### src/rtl/mul_issue_ctrl.sv
// mul_issue_ctrl: issues RV32M multiplies to a multi-cycle multiplier, stalls until the product returns (optional MUL_ZERO_BYPASS_EN)
module mul_issue_ctrl #(
  parameter int TIMEOUT_CYCLES = 15,
  parameter int CNT_W = 4
) (
  input  logic        clk,
  input  logic        rst,
  input  logic        valid_in,
  input  logic [6:0]  opcode,
  input  logic [2:0]  funct3,
  input  logic [6:0]  funct7,
  input  logic [31:0] rs1_data,
  input  logic [31:0] rs2_data,
  input  logic [4:0]  rd_addr,
  input  logic        flush,
  input  logic        mul_ready,
  input  logic [31:0] mul_res,
  output logic [2:0]  mulsel,
  output logic [31:0] mul_a,
  output logic [31:0] mul_b,
  output logic        stall,
  output logic        wb_valid,
  output logic [4:0]  wb_rd,
  output logic [31:0] wb_data,
  output logic        timeout_err
);
  typedef enum logic [1:0] {IDLE, RUN, RELEASE} state_t;
  state_t state, state_nx;
  logic [2:0] sel;
  logic [CNT_W-1:0] cnt;
  logic is_mul, accept, zero_op, expired, done_ok, done_to;
  assign is_mul = valid_in && opcode == 7'b0110011 && funct7 == 7'b0000001 && !funct3[2];
  assign accept = state == IDLE && is_mul && !flush;
`ifdef MUL_ZERO_BYPASS_EN
  assign zero_op = rs1_data == '0 || rs2_data == '0;
`else
  assign zero_op = 1'b0;
`endif
  assign expired = cnt == CNT_W'(TIMEOUT_CYCLES);
  assign done_ok = state == RUN && !flush && mul_ready;
  assign done_to = state == RUN && !flush && !mul_ready && expired;
  assign mulsel = state == RUN ? sel : 3'd0;
  assign stall = is_mul && !flush && !wb_valid;
  always_comb begin
    state_nx = state == RELEASE ? IDLE
             : state == RUN ? ((flush || mul_ready || expired) ? RELEASE : RUN)
             : accept ? (zero_op ? RELEASE : RUN) : IDLE;
  end
  always_ff @(posedge clk) begin
    if (rst) begin
      state <= IDLE;
      sel <= '0;
      cnt <= '0;
      mul_a <= '0;
      mul_b <= '0;
      wb_valid <= 1'b0;
      wb_rd <= '0;
      wb_data <= '0;
      timeout_err <= 1'b0;
    end else begin
      state <= state_nx;
      cnt <= state == RUN ? cnt + 1'b1 : '0;
      wb_valid <= done_ok || done_to || (accept && zero_op);
      timeout_err <= done_to;
      if (accept) begin
        mul_a <= rs1_data;
        mul_b <= rs2_data;
        sel <= {1'b0, funct3[1:0]} + 3'd1;
        wb_rd <= rd_addr;
      end
      if (done_ok) wb_data <= mul_res;
      else if (done_to || (accept && zero_op)) wb_data <= '0;
    end
  end
endmodule

### config.mk
export PLATFORM = asap7
export DESIGN_NAME = mul_issue_ctrl
export DESIGN_NICKNAME = d
export VERILOG_FILES = /design/src/rtl/mul_issue_ctrl.sv
export SDC_FILE = /design/constraint.sdc
export NUM_CORES = 1
export LEC_CHECK = 0
export BUFFER_PORTS_ARGS = -buffer_cell BUFx4_ASAP7_75t_R
export CORE_MARGIN = 2
export CORE_UTILIZATION = 50
export CORNER = TC
export DETAILED_ROUTE_END_ITERATION = 10
export PLACE_DENSITY = 0.86
export RECOVER_POWER = 25
export SLEW_MARGIN = 20
export SYNTH_ARGS = -nofsm -noshare
export SYNTH_HDL_FRONTEND = slang
export SYNTH_SLANG_ARGS = --single-unit
### constraint.sdc
# times in ps, capacitances in fF
create_clock -name clk -period 334 [get_ports clk]
set_clock_uncertainty 20 [all_clocks]
set_input_delay 33.4 -clock clk [delete_from_list [all_inputs] [get_ports clk]]
set_output_delay 33.4 -clock clk [all_outputs]
set_load 2 [all_outputs]
# ---- Yosys cells after proc, flatten, opt, wreduce, memory -nomap -nowiden
# Index checks and enable logic that the tools add are counted.
dict set report word_totals {
  latch_bits 0
  in_bits 123
  mem_count 0
  mem_bits_ro 0
  mem_bits_rw 0
  register_bits 112
}
dict set report op_classes {
  n_bitwise 1
  muxes 6
  n_addsub 2
  div_mod_pow 0
  multipliers 0
  n_reduce_logical 22
  n_lt_le_gt_ge 0
  n_eq_ne 5
  shifts 0
}
# cell n
set op_table {}
lappend op_table {{32-bit 2-to-1 mux} 2}
lappend op_table {{1-bit logical AND} 11}
lappend op_table {{7-bit by 1-bit equality test with 1-bit output (second input constant)} 1}
lappend op_table {{7-bit by 6-bit equality test with 1-bit output (second input constant)} 1}
lappend op_table {{4-bit by 1-bit adder with 4-bit output (second input constant)} 1}
lappend op_table {{4-bit equality test (second input constant)} 1}
lappend op_table {{1-bit zero test} 4}
lappend op_table {{2-bit 2-to-1 mux} 2}
lappend op_table {{2-bit OR reduction} 2}
lappend op_table {{2-bit by 1-bit adder with 3-bit output (second input constant)} 1}
lappend op_table {{1-bit logical OR} 3}
lappend op_table {{3-bit 2-to-1 mux} 1}
lappend op_table {{2-bit by 1-bit equality test with 1-bit output (second input constant)} 1}
lappend op_table {{2-bit equality test (second input constant)} 1}
lappend op_table {{2-bit zero test} 1}
lappend op_table {{2-bit nonzero test} 1}
lappend op_table {{1-bit 2-to-1 mux} 1}
lappend op_table {{1-bit inverter} 1}

# ---- Logic depth before layout (Yosys ltp)
# Gate-level depths: netlist (run 1).
dict set report depth {
  word_depth 8
  ltp_mapped 5
}

# ---- Worst setup path before layout (run 1)
# No wires, ideal clock.
dict set report synth_timing {
  kind {register to register}
  start {register state[1]}
  end {register mul_a[25]}
  stages_incl_launch_ff 5
  arrival_time_ps 220.1
  setup_time_ps 20.2
  path_slack_ps 73.7
  path_cell_list {DFFHQNx1 AND5x1 BUFx2 AND5x1 AO21x1}
}
dict set report synth_via {
  elab_chain_cells 3
}
# element line_no
set synth_lines {}
lappend synth_lines {{from (decl)} 28} ;# state_t state, state_nx;
lappend synth_lines {{from (signal assigned)} 61} ;# state <= state_nx;
lappend synth_lines {{2-bit zero test} 33} ;# assign accept = state == IDLE && is_mul && !flush;
lappend synth_lines {{1-bit logical AND (2 in series)} 33}
lappend synth_lines {{to (signal assigned)} 66} ;# mul_a <= rs1_data;
lappend synth_lines {{to (decl)} 19} ;# output logic [31:0] mul_a,
# Every way passes these cells.
# A chain may end at the register's enable or synchronous reset.

# ---- Worst setup path in the final report (run 1)
dict set report layout_timing {
  start {register state[1]}
  end {register mul_a[12]}
}
# The elaborated chain is that of the path after synthesis.

==> out/summary.txt, run 1 <==
outcome = finished, final reports clean
die width = 15.9 um
maximum clock rate = 3030 MHz
Final min period = 330 ps
CTS H-tree lvls = 3
Max VDD drop = 5.24 mV
grt ovf = 0
initial core utilization = 51.4%
r2r setup slk = 4 ps
via count of the first global-routing pass = 6,550
largest area contributor in the netlist = DFFHQNx1
Power Total = 725 uW
post-route ant nets = 0
CP endpoint kind = flop
most common cell in the netlist = INVx1
Most used DFF post-synth = DFFHQNx1
mean post-synth cell area = 0.125 sq um
total net switching power = 166 uW
first drt pass iteration count = 4
ratio of final minimum period to clock period = 98.8%
ys async rst share = 0%
# rows = 43
largest net degree at the start of global routing = 105
clk buf depth = 2
cts bufs inserted = 9
core area = 137 sq um
synth-to-layout area growth = 53.0%
Sw Ratio = 22.9%
fin. max-slew vios = 0
proportion of layout cells with a drive suffix above 1 = 46.4%
Yosys top cell area share = 46.3%
sequential share of power = 54.2%
syn nets = 689
Synth Instances = 566
Worst-path clk slew = 33 ps
#FFs+latches synth = 112
I/O pins = 230
Setup CP Type = flop to flop
Ys Warns = 1
worst skew pair latency = 68 ps
Max-Cap Viols = 0
CTS tree = done
final setup vio count = 0
Pwr per Cell Area = 6710 nW/um^2
Worst EP required = 370 ps
Hold Path Class = input pin to flop
Ant. Diodes = 0
sequential share of the synthesized area = 46.3%
Vias = 7,049
WL per Instance = 2.37 um
Internal Pwr Total = 559 uW
die area = 252 sq um
port bufs = 229
hold buffers post-CTS = 148
startpoint types = flop
Slew @ Worst Pin = 177 ps
top area cells in the synthesized netlist = DFFHQNx1, AND5x1, NOR2x1
post-cts resize count = 0
total global-route track usage = 10.9%
crit-path max FO = 32
Die Y-Extent = 15.9 um
first-pass GRT wire length = 3.51 mm
CTS sink count = 112
Critical Path AT = 366 ps
most frequent cells after synthesis = INVx1, DFFHQNx1, NOR2x1
Starting DRT DRC Count = 296
Synth Cell Area = 70.6 sq um
post-DP HPWL = 1.55 mm
Combinational Power Share = 13.0%
WL final = 2.42 mm
vias per cell = 6.90
placer congestion estimate = 0.587
clock power share = 32.8%
Root Buffer = BUFx4
Nets = 1,054
Synth cell types = 24
Max-slew headroom = 44.6%
Post-CTS Setup Inserts = 0
Hold Vio Cnt, Final = 0
P_leak = 0.115 uW
TNS Setup = 0 ps
RSZ-0062 raised after global routing = false
DRC violations left = 0
## power by group through the flow
| stage | sequential [uW] | clock [uW] | combinational (uW) |
|---|---|---|---|
| final | 393 | 238 | 94.0 |
| after global routing | 393 | 250 | 96.7 |
| after CTS | 393 | 236 | 88.2 |
| after detailed placement | 411 | 0 | 60.0 |
| after global placement | 411 | 0 | 59.4 |
| after floorplan | 411 | 0 | 19.7 |
## registers in the layout, indices dropped and copies added, names as in the netlist
| signal | count |
|---|---|
| state | 2 |
| wb_data | 32 |
| mul_a | 32 |
| wb_valid | 1 |
| timeout_err | 1 |
| cnt | 4 |
| wb_rd | 5 |
| mul_b | 32 |
| sel | 3 |
## per-stage QoR
step | util, % | cell area [sq um] | setup slack, ps | hold WS, ps | std cells
6_report | 78.7 | 108 | 3.90 | 2.62 | 1022
5_1_grt | 78.7 | 108 | 2.94 | -0.895 | 1022
4_1_cts | 77.6 | 107 | 21.7 | 1.02 | 1002
3_5_place_dp | 68.3 | 93.8 | 34.2 | 45.3 | 838
3_3_place_gp | 68.3 | 93.8 | 38.9 | 44.8 | 838
2_1_floorplan | - | 70.6 | 73.7 | 20.4 | 566
## worst max-delay path, cell delays in order (launching register included)
cell and delay [ps]:
DFFHQNx1 71, AND5x1 82, BUFx6f 44, AND5x1 48, AO21x1 21, BUFx2 20
## final cells by class
class,count,area [sq um]
Inverter,115,5.04
Clock buffer,13,1.79
Multi-Input combinational cell,286,29.0
Timing Repair Buffer,407,36.8
Clock inverter,3,0.219
Sequential cell,112,32.7
Fill cell,593,29.3
Tap cell,86,2.51
## worst paths after layout
kind / from / endpoint / depth (start not counted)
hold / removal: mul_res[1] / wb_data[1]$_SDFFE_PP0P_ / 4
setup / recovery: state[1]$_SDFF_PP0_ / mul_a[12]$_SDFFE_PP0P_ / 5
hold reg to reg: cnt[3]$_SDFF_PP0_ / cnt[3]$_SDFF_PP0_ / 2
setup reg to reg: state[1]$_SDFF_PP0_ / mul_a[12]$_SDFFE_PP0P_ / 5
## logic make-up after synthesis
family	Yosys count	synth area share, %
flip-flops	112	46.3
buffers and inverters	168	12.7
XOR/XNOR	2	0.454
AND/OR/NAND/NOR	176	25.7
AO/OA/AOI/OAI	108	14.8
## routing by layer
metal	vias up	wire, um	track usage, %
M3	688	1120	21.4
M4	120	417	6.75
M6	0	0	0
M5	0	134	3.92
M7	-	0	0
M2	3560	745	21.5
M1	2681	-	-
## cell usage in the layout (no fill, tap or decap), types with 2 or more instances in the layout
master,n
AND4x1,3
OR3x1,2
AO21x1,73
NOR2x1,76
AND5x1,73
AND3x1,7
BUFx3,4
INVx3,3
DFFHQNx1,112
OR4x1,2
NAND2x1,3
BUFx6f,6
BUFx2,168
BUFx4,238
AND2x2,4
INVx1,114
BUFx4f,2
XOR2x2,2
AO32x1,32
Power figures use the tool's default switching activity.
==> run 2, diff against run 1 <==
--- a/config.mk
+++ b/config.mk
@@ -6,11 +6,14 @@
 export NUM_CORES = 1
 export LEC_CHECK = 0
 export BUFFER_PORTS_ARGS = -buffer_cell BUFx4_ASAP7_75t_R
+export CELL_PAD_IN_SITES_DETAIL_PLACEMENT = 1
+export CELL_PAD_IN_SITES_GLOBAL_PLACEMENT = 2
 export CORE_MARGIN = 2
-export CORE_UTILIZATION = 50
+export CORE_UTILIZATION = 29
 export CORNER = TC
 export DETAILED_ROUTE_END_ITERATION = 10
-export PLACE_DENSITY = 0.86
+export MAX_ROUTING_LAYER = M5
+export PLACE_DENSITY_LB_ADDON = 0.1
 export RECOVER_POWER = 25
 export SLEW_MARGIN = 20
 export SYNTH_ARGS = -nofsm -noshare
==> run 2 against run 1 <==
Critical path depth unchanged. Non-clock buffer count increased by 69. Cell count increased by 9.5%. Global-route usage decreased by 0.63 points. Hold slack improved by 1.0 ps.
==> out/summary.txt, run 2 (same netlist as run 1, synthesis figures left out) <==
outcome = finished, final reports clean
clk buf depth = 2
post-route ant nets = 0
Starting DRT DRC Count = 138
port bufs = 229
Ant. Diodes = 0
Hold Vio Cnt, Final = 0
most frequent cells in the layout = BUFx4, BUFx2, INVx1, DFFHQNx1, NOR2x1
Max stage delay cell, worst path = DFFHQNx1
I/O pins = 230
Max-slew headroom = 24.5%
Setup CP Type = flop to flop
grt ovf = 0
Hold Path Class = input pin to flop
Critical R2R Launch = cnt[0]$_SDFF_PP0_
final setup vio count = 0
synth-to-layout area growth = 61.4%
Nets = 1,123
most common cell after layout, fill and taps aside = BUFx4
largest net degree at the start of global routing = 105
hold path startpoint = rs1_data[16]
die area = 384 sq um
Worst Reg-to-Reg Cells = 5
crit-path cells = OR4x1 -> AO21x1 -> BUFx6f -> AO32x1 -> BUFx2
r2r setup slk = 30 ps
fin. max-slew vios = 0
Die Y-Extent = 19.6 um
via count of the first global-routing pass = 6,872
maximum clock rate = 3290 MHz
Crit path max-delay family = compound AO/OA/AOI/OAI gates
Worst EP required = 381 ps
post-cts resize count = 0
Combinational Power Share = 14.4%
startpoint types = flop
CTS H-tree lvls = 3
crit-path max FO = 22
CTS tree = done
hold buffers post-CTS = 179
die width = 19.6 um
clock power share = 30.6%
total net switching power = 177 uW
Slew @ Worst Pin = 242 ps
DRC violations left = 0
WL per Instance = 2.34 um
Worst Setup Slack, final = 30.0 ps
Max-Cap Viols = 0
Power Total = 714 uW
Hold Path Stages = 4
RR Endpoint = wb_data[30]$_SDFFE_PP0P_
TNS Setup = 0 ps
ratio of final minimum period to clock period = 91.0%
proportion of layout cells with a drive suffix above 1 = 50.0%
Max VDD drop = 2.57 mV
Post-CTS Setup Inserts = 0
post-DP HPWL = 1.69 mm
hold endpoint = mul_a[16]$_SDFFE_PP0P_
P_leak = 0.121 uW
CTS sink count = 112
biggest regs = mul_a x32, mul_b x32, wb_data x32
core area = 239 sq um
RSZ-0062 raised after global routing = false
Root Buffer = BUFx4
Worst-path clk slew = 33 ps
worst hold slack = 3.63 ps
cts bufs inserted = 9
WL final = 2.62 mm
placer congestion estimate = 0.592
Vias = 7,161
worst skew pair latency = 68 ps
Internal Pwr Total = 537 uW
CP endpoint kind = flop
Sw Ratio = 24.8%
Buf/Inv on CP = 2
Place WS = 40.4 ps
CP max stage delay = 73 ps
first-pass GRT wire length = 3.88 mm
sequential share of power = 55.0%
initial core utilization = 29.5%
vias per cell = 6.40
Critical Path AT = 351 ps
# rows = 57
first drt pass iteration count = 4
Pwr per Cell Area = 6270 nW/um^2
Final min period = 304 ps
total global-route track usage = 10.3%
[run 2: worst max-delay path by stage]
stage	cells after the start	slack (ps)	from	endpoint
after floorplan	4	74	state[1]$_SDFF_PP0_	mul_a[25]$_SDFFE_PP0P_
after global placement	6	44	flush	mul_a[12]$_SDFFE_PP0P_
after detailed placement	4	40	state[1]$_SDFF_PP0_	mul_b[3]$_SDFFE_PP0P_
after CTS	6	36	state[0]$_SDFF_PP0_	wb_data[30]$_SDFFE_PP0P_
after global routing	6	18	state[0]$_SDFF_PP0_	wb_data[21]$_SDFFE_PP0P_
final	5	30	cnt[0]$_SDFF_PP0_	wb_data[30]$_SDFFE_PP0P_
[run 2: area by class of cell]
| cell class | count | area [sq um] |
|---|---|---|
| Clock buffer | 12 | 1.31 |
| Sequential cell | 112 | 32.7 |
| Timing Repair Buffer | 476 | 42.1 |
| Inverter | 115 | 5.04 |
| Clock inverter | 4 | 0.627 |
| Tap cell | 114 | 3.32 |
| Fill cell | 1693 | 125 |
| Multi-Input combinational cell | 286 | 29.0 |
[run 2: routing by layer]
layer  GRT usage (%)  routed length [um]
M3              14.5                1150
M6                 -                   0
M5              2.90                 142
M4              4.77                 313
M2              16.8                1020
M7                 -                   0
[run 2: metrics by stage]
step / instances / area [sq um] / util, %
after floorplan: 566 / 70.6 / -
after global placement: 868 / 94.9 / 39.7
after detailed placement: 868 / 94.9 / 39.7
after CTS: 1063 / 110 / 45.9
after global routing: 1119 / 114 / 47.6
final: 1119 / 114 / 47.6
[run 2: worst register-to-register path, delay by kind of cell (launching register included)]
family	cells	stage delay [ps]
buf+inv	2	63
compound gates	2	92
simple gates	1	55
flops	1	73
[run 2: power by group through the flow]
stage	sequential [uW]	combinational [uW]	clock (uW)
2_1_floorplan	411	19.7	0
3_3_place_gp	411	60.9	0
4_1_cts	393	90.4	224
3_5_place_dp	411	61.2	0
5_1_grt	393	107	234
6_report	393	103	218
==> run 3, diff against run 2 <==
--- a/config.mk
+++ b/config.mk
@@ -8,7 +8,7 @@
 export BUFFER_PORTS_ARGS = -buffer_cell BUFx4_ASAP7_75t_R
 export CELL_PAD_IN_SITES_DETAIL_PLACEMENT = 1
 export CELL_PAD_IN_SITES_GLOBAL_PLACEMENT = 2
-export CORE_MARGIN = 2
+export CORE_MARGIN = 1
 export CORE_UTILIZATION = 29
 export CORNER = TC
 export DETAILED_ROUTE_END_ITERATION = 10
==> run 3 against run 2 <==
Wire length shrank 9.7%. Setup slack worse by 0.47 ps. Sequential power is essentially flat. Final area grew 0.13%. Largest cell class unchanged. Die area is 19% lower. Critical path type unchanged. Largest power group unchanged. Critical path depth grew 1. Power is 3.1% higher. Hold slack is essentially flat. Clock power up 11%. First-iteration DRC count increased by 10%.
==> out/summary.txt, run 3 (same netlist as run 1, synthesis figures left out) <==
r2r setup slk = 29 ps
post-layout util = 47.7%
most common cell after layout, fill and taps aside = BUFx4
M3 GRT Util = 17.4%
die area = 310 sq um
Cells after DPL = 868
Most Crowded Layer GR = M2
first-pass GRT wire length = 3.57 mm
Worst Setup Slack, final = 29.5 ps
P_leak = 0.121 uW
hold path startpoint = rs1_data[16]
cts bufs inserted = 9
post-route ant nets = 0
core area = 239 sq um
clk buf depth = 2
CP endpoint kind = flop
most frequent cells in the layout = BUFx4, BUFx2, INVx1, DFFHQNx1, NOR2x1
worst skew pair latency = 68 ps
fin cells = 1,116
startpoint types = flop
synth-to-layout area growth = 61.7%
M4 Usage GRT = 4.60%
Post-CTS Setup Inserts = 0
via count of the first global-routing pass = 7,094
Final min period = 305 ps
Worst Setup SP = state[0]$_SDFF_PP0_
Starting DRT DRC Count = 152
fin. max-slew vios = 0
Max-Cap Viols = 0
ratio of final minimum period to clock period = 91.2%
initial core utilization = 29.5%
Worst EP required = 370 ps
Nets = 1,120
Critical Path AT = 341 ps
Setup CP Type = flop to flop
port bufs = 229
final setup vio count = 0
# rows = 57
proportion of layout cells with a drive suffix above 1 = 49.9%
Filler Cells Inserted = 1,703
WL final = 2.37 mm
WL per Instance = 2.12 um
TNS Setup = 0 ps
RSZ-0062 raised after global routing = false
Root Buffer = BUFx4
Vias = 7,023
Hold Vio Cnt, Final = 0
crit-path max FO = 32
Pwr per Cell Area = 6450 nW/um^2
first drt pass iteration count = 4
biggest regs = mul_a x32, mul_b x32, wb_data x32
Critical R2R Launch = state[0]$_SDFF_PP0_
outcome = finished, final reports clean
M2 Use GR = 19.2%
post-DP HPWL = 1.44 mm
die width = 17.6 um
maximum clock rate = 3280 MHz
Place WS = 31.6 ps
Hold Path Class = input pin to flop
Worst Reg-to-Reg Cells = 6
Die Y-Extent = 17.6 um
CTS tree = done
Max-slew headroom = 46.9%
I/O pins = 230
grt ovf = 0
DRC violations left = 0
Slew @ Worst Pin = 170 ps
Ant. Diodes = 0
total global-route track usage = 11.7%
Hold Path Stages = 4
Max VDD drop = 2.70 mV
Power Total = 736 uW
Worst-path clk slew = 33 ps
CTS H-tree lvls = 3
largest net degree at the start of global routing = 105
CTS sink count = 112
vias per cell = 6.29
placer congestion estimate = 0.570
-- run 3: changes by cell type in the layout (fill, tap and decap cells not counted) --
cell / delta
BUFx10: +2
BUFx3: +2
BUFx6f: -2
CKINVDCx6p67: +1
INVx5: -3
BUFx4f: -1
INVx3: +1
BUFx2: -4
INVx8: +1
-- run 3: critical path: stages (launching register included) --
cell and delay [ps]:
DFFHQNx1 66, INVx1 20, AND3x1 44, AND3x1 33, BUFx3 44, AO32x1 40, BUFx2 21
-- run 3: layout make-up --
type	instances	area, sq um	area share, %
inverter	115	5.04	4.42
multi-input combinational	286	29.0	25.4
clock inverter	4	0.889	0.779
tap	114	3.32	2.91
sequential	112	32.7	28.6
clock buffer	12	1.53	1.34
timing repair buffer	473	41.7	36.6
-- run 3: power breakdown --
| group | switching (uW) | internal (uW) | leakage [uW] |
|---|---|---|---|
| Combinational | 36.0 | 66.0 | 0.0938 |
| Clock | 145 | 95.9 | 0.00259 |
| Sequential | 0.00161 | 393 | 0.0245 |
-- run 3: path summary, 6_finish.rpt --
| path | end |
|---|---|
| setup / recovery | wb_data[29]$_SDFFE_PP0P_ |
| hold / removal | mul_a[16]$_SDFFE_PP0P_ |
| setup reg to reg | wb_data[29]$_SDFFE_PP0P_ |
| hold reg to reg | cnt[3]$_SDFF_PP0_ |
-- run 3: repair_timing --
| item | CTS | global route |
|---|---|---|
| hold buffers | 179 | 53 |
| hold endpoints to repair | 109 | 33 |
| resized for setup | 0 | 0 |
-- run 3: layer usage --
layer / up-vias / part of all wire [%] / wire length, um
M1: 2813 / - / -
M6: 0 / 0 / 0
M3: 410 / 46 / 1100
M7: - / 0 / 0
M4: 123 / 10 / 244
M5: 0 / 5.0 / 118
M2: 3677 / 38 / 904
-- run 3: stage by stage --
stage / hold slack [ps] / area (sq um)
floorplan: 20.4 / 70.6
global placement: 44.8 / 94.8
detailed placement: 45.2 / 94.8
CTS: -18.0 / 110
global route: 0.363 / 114
finish: 3.59 / 114
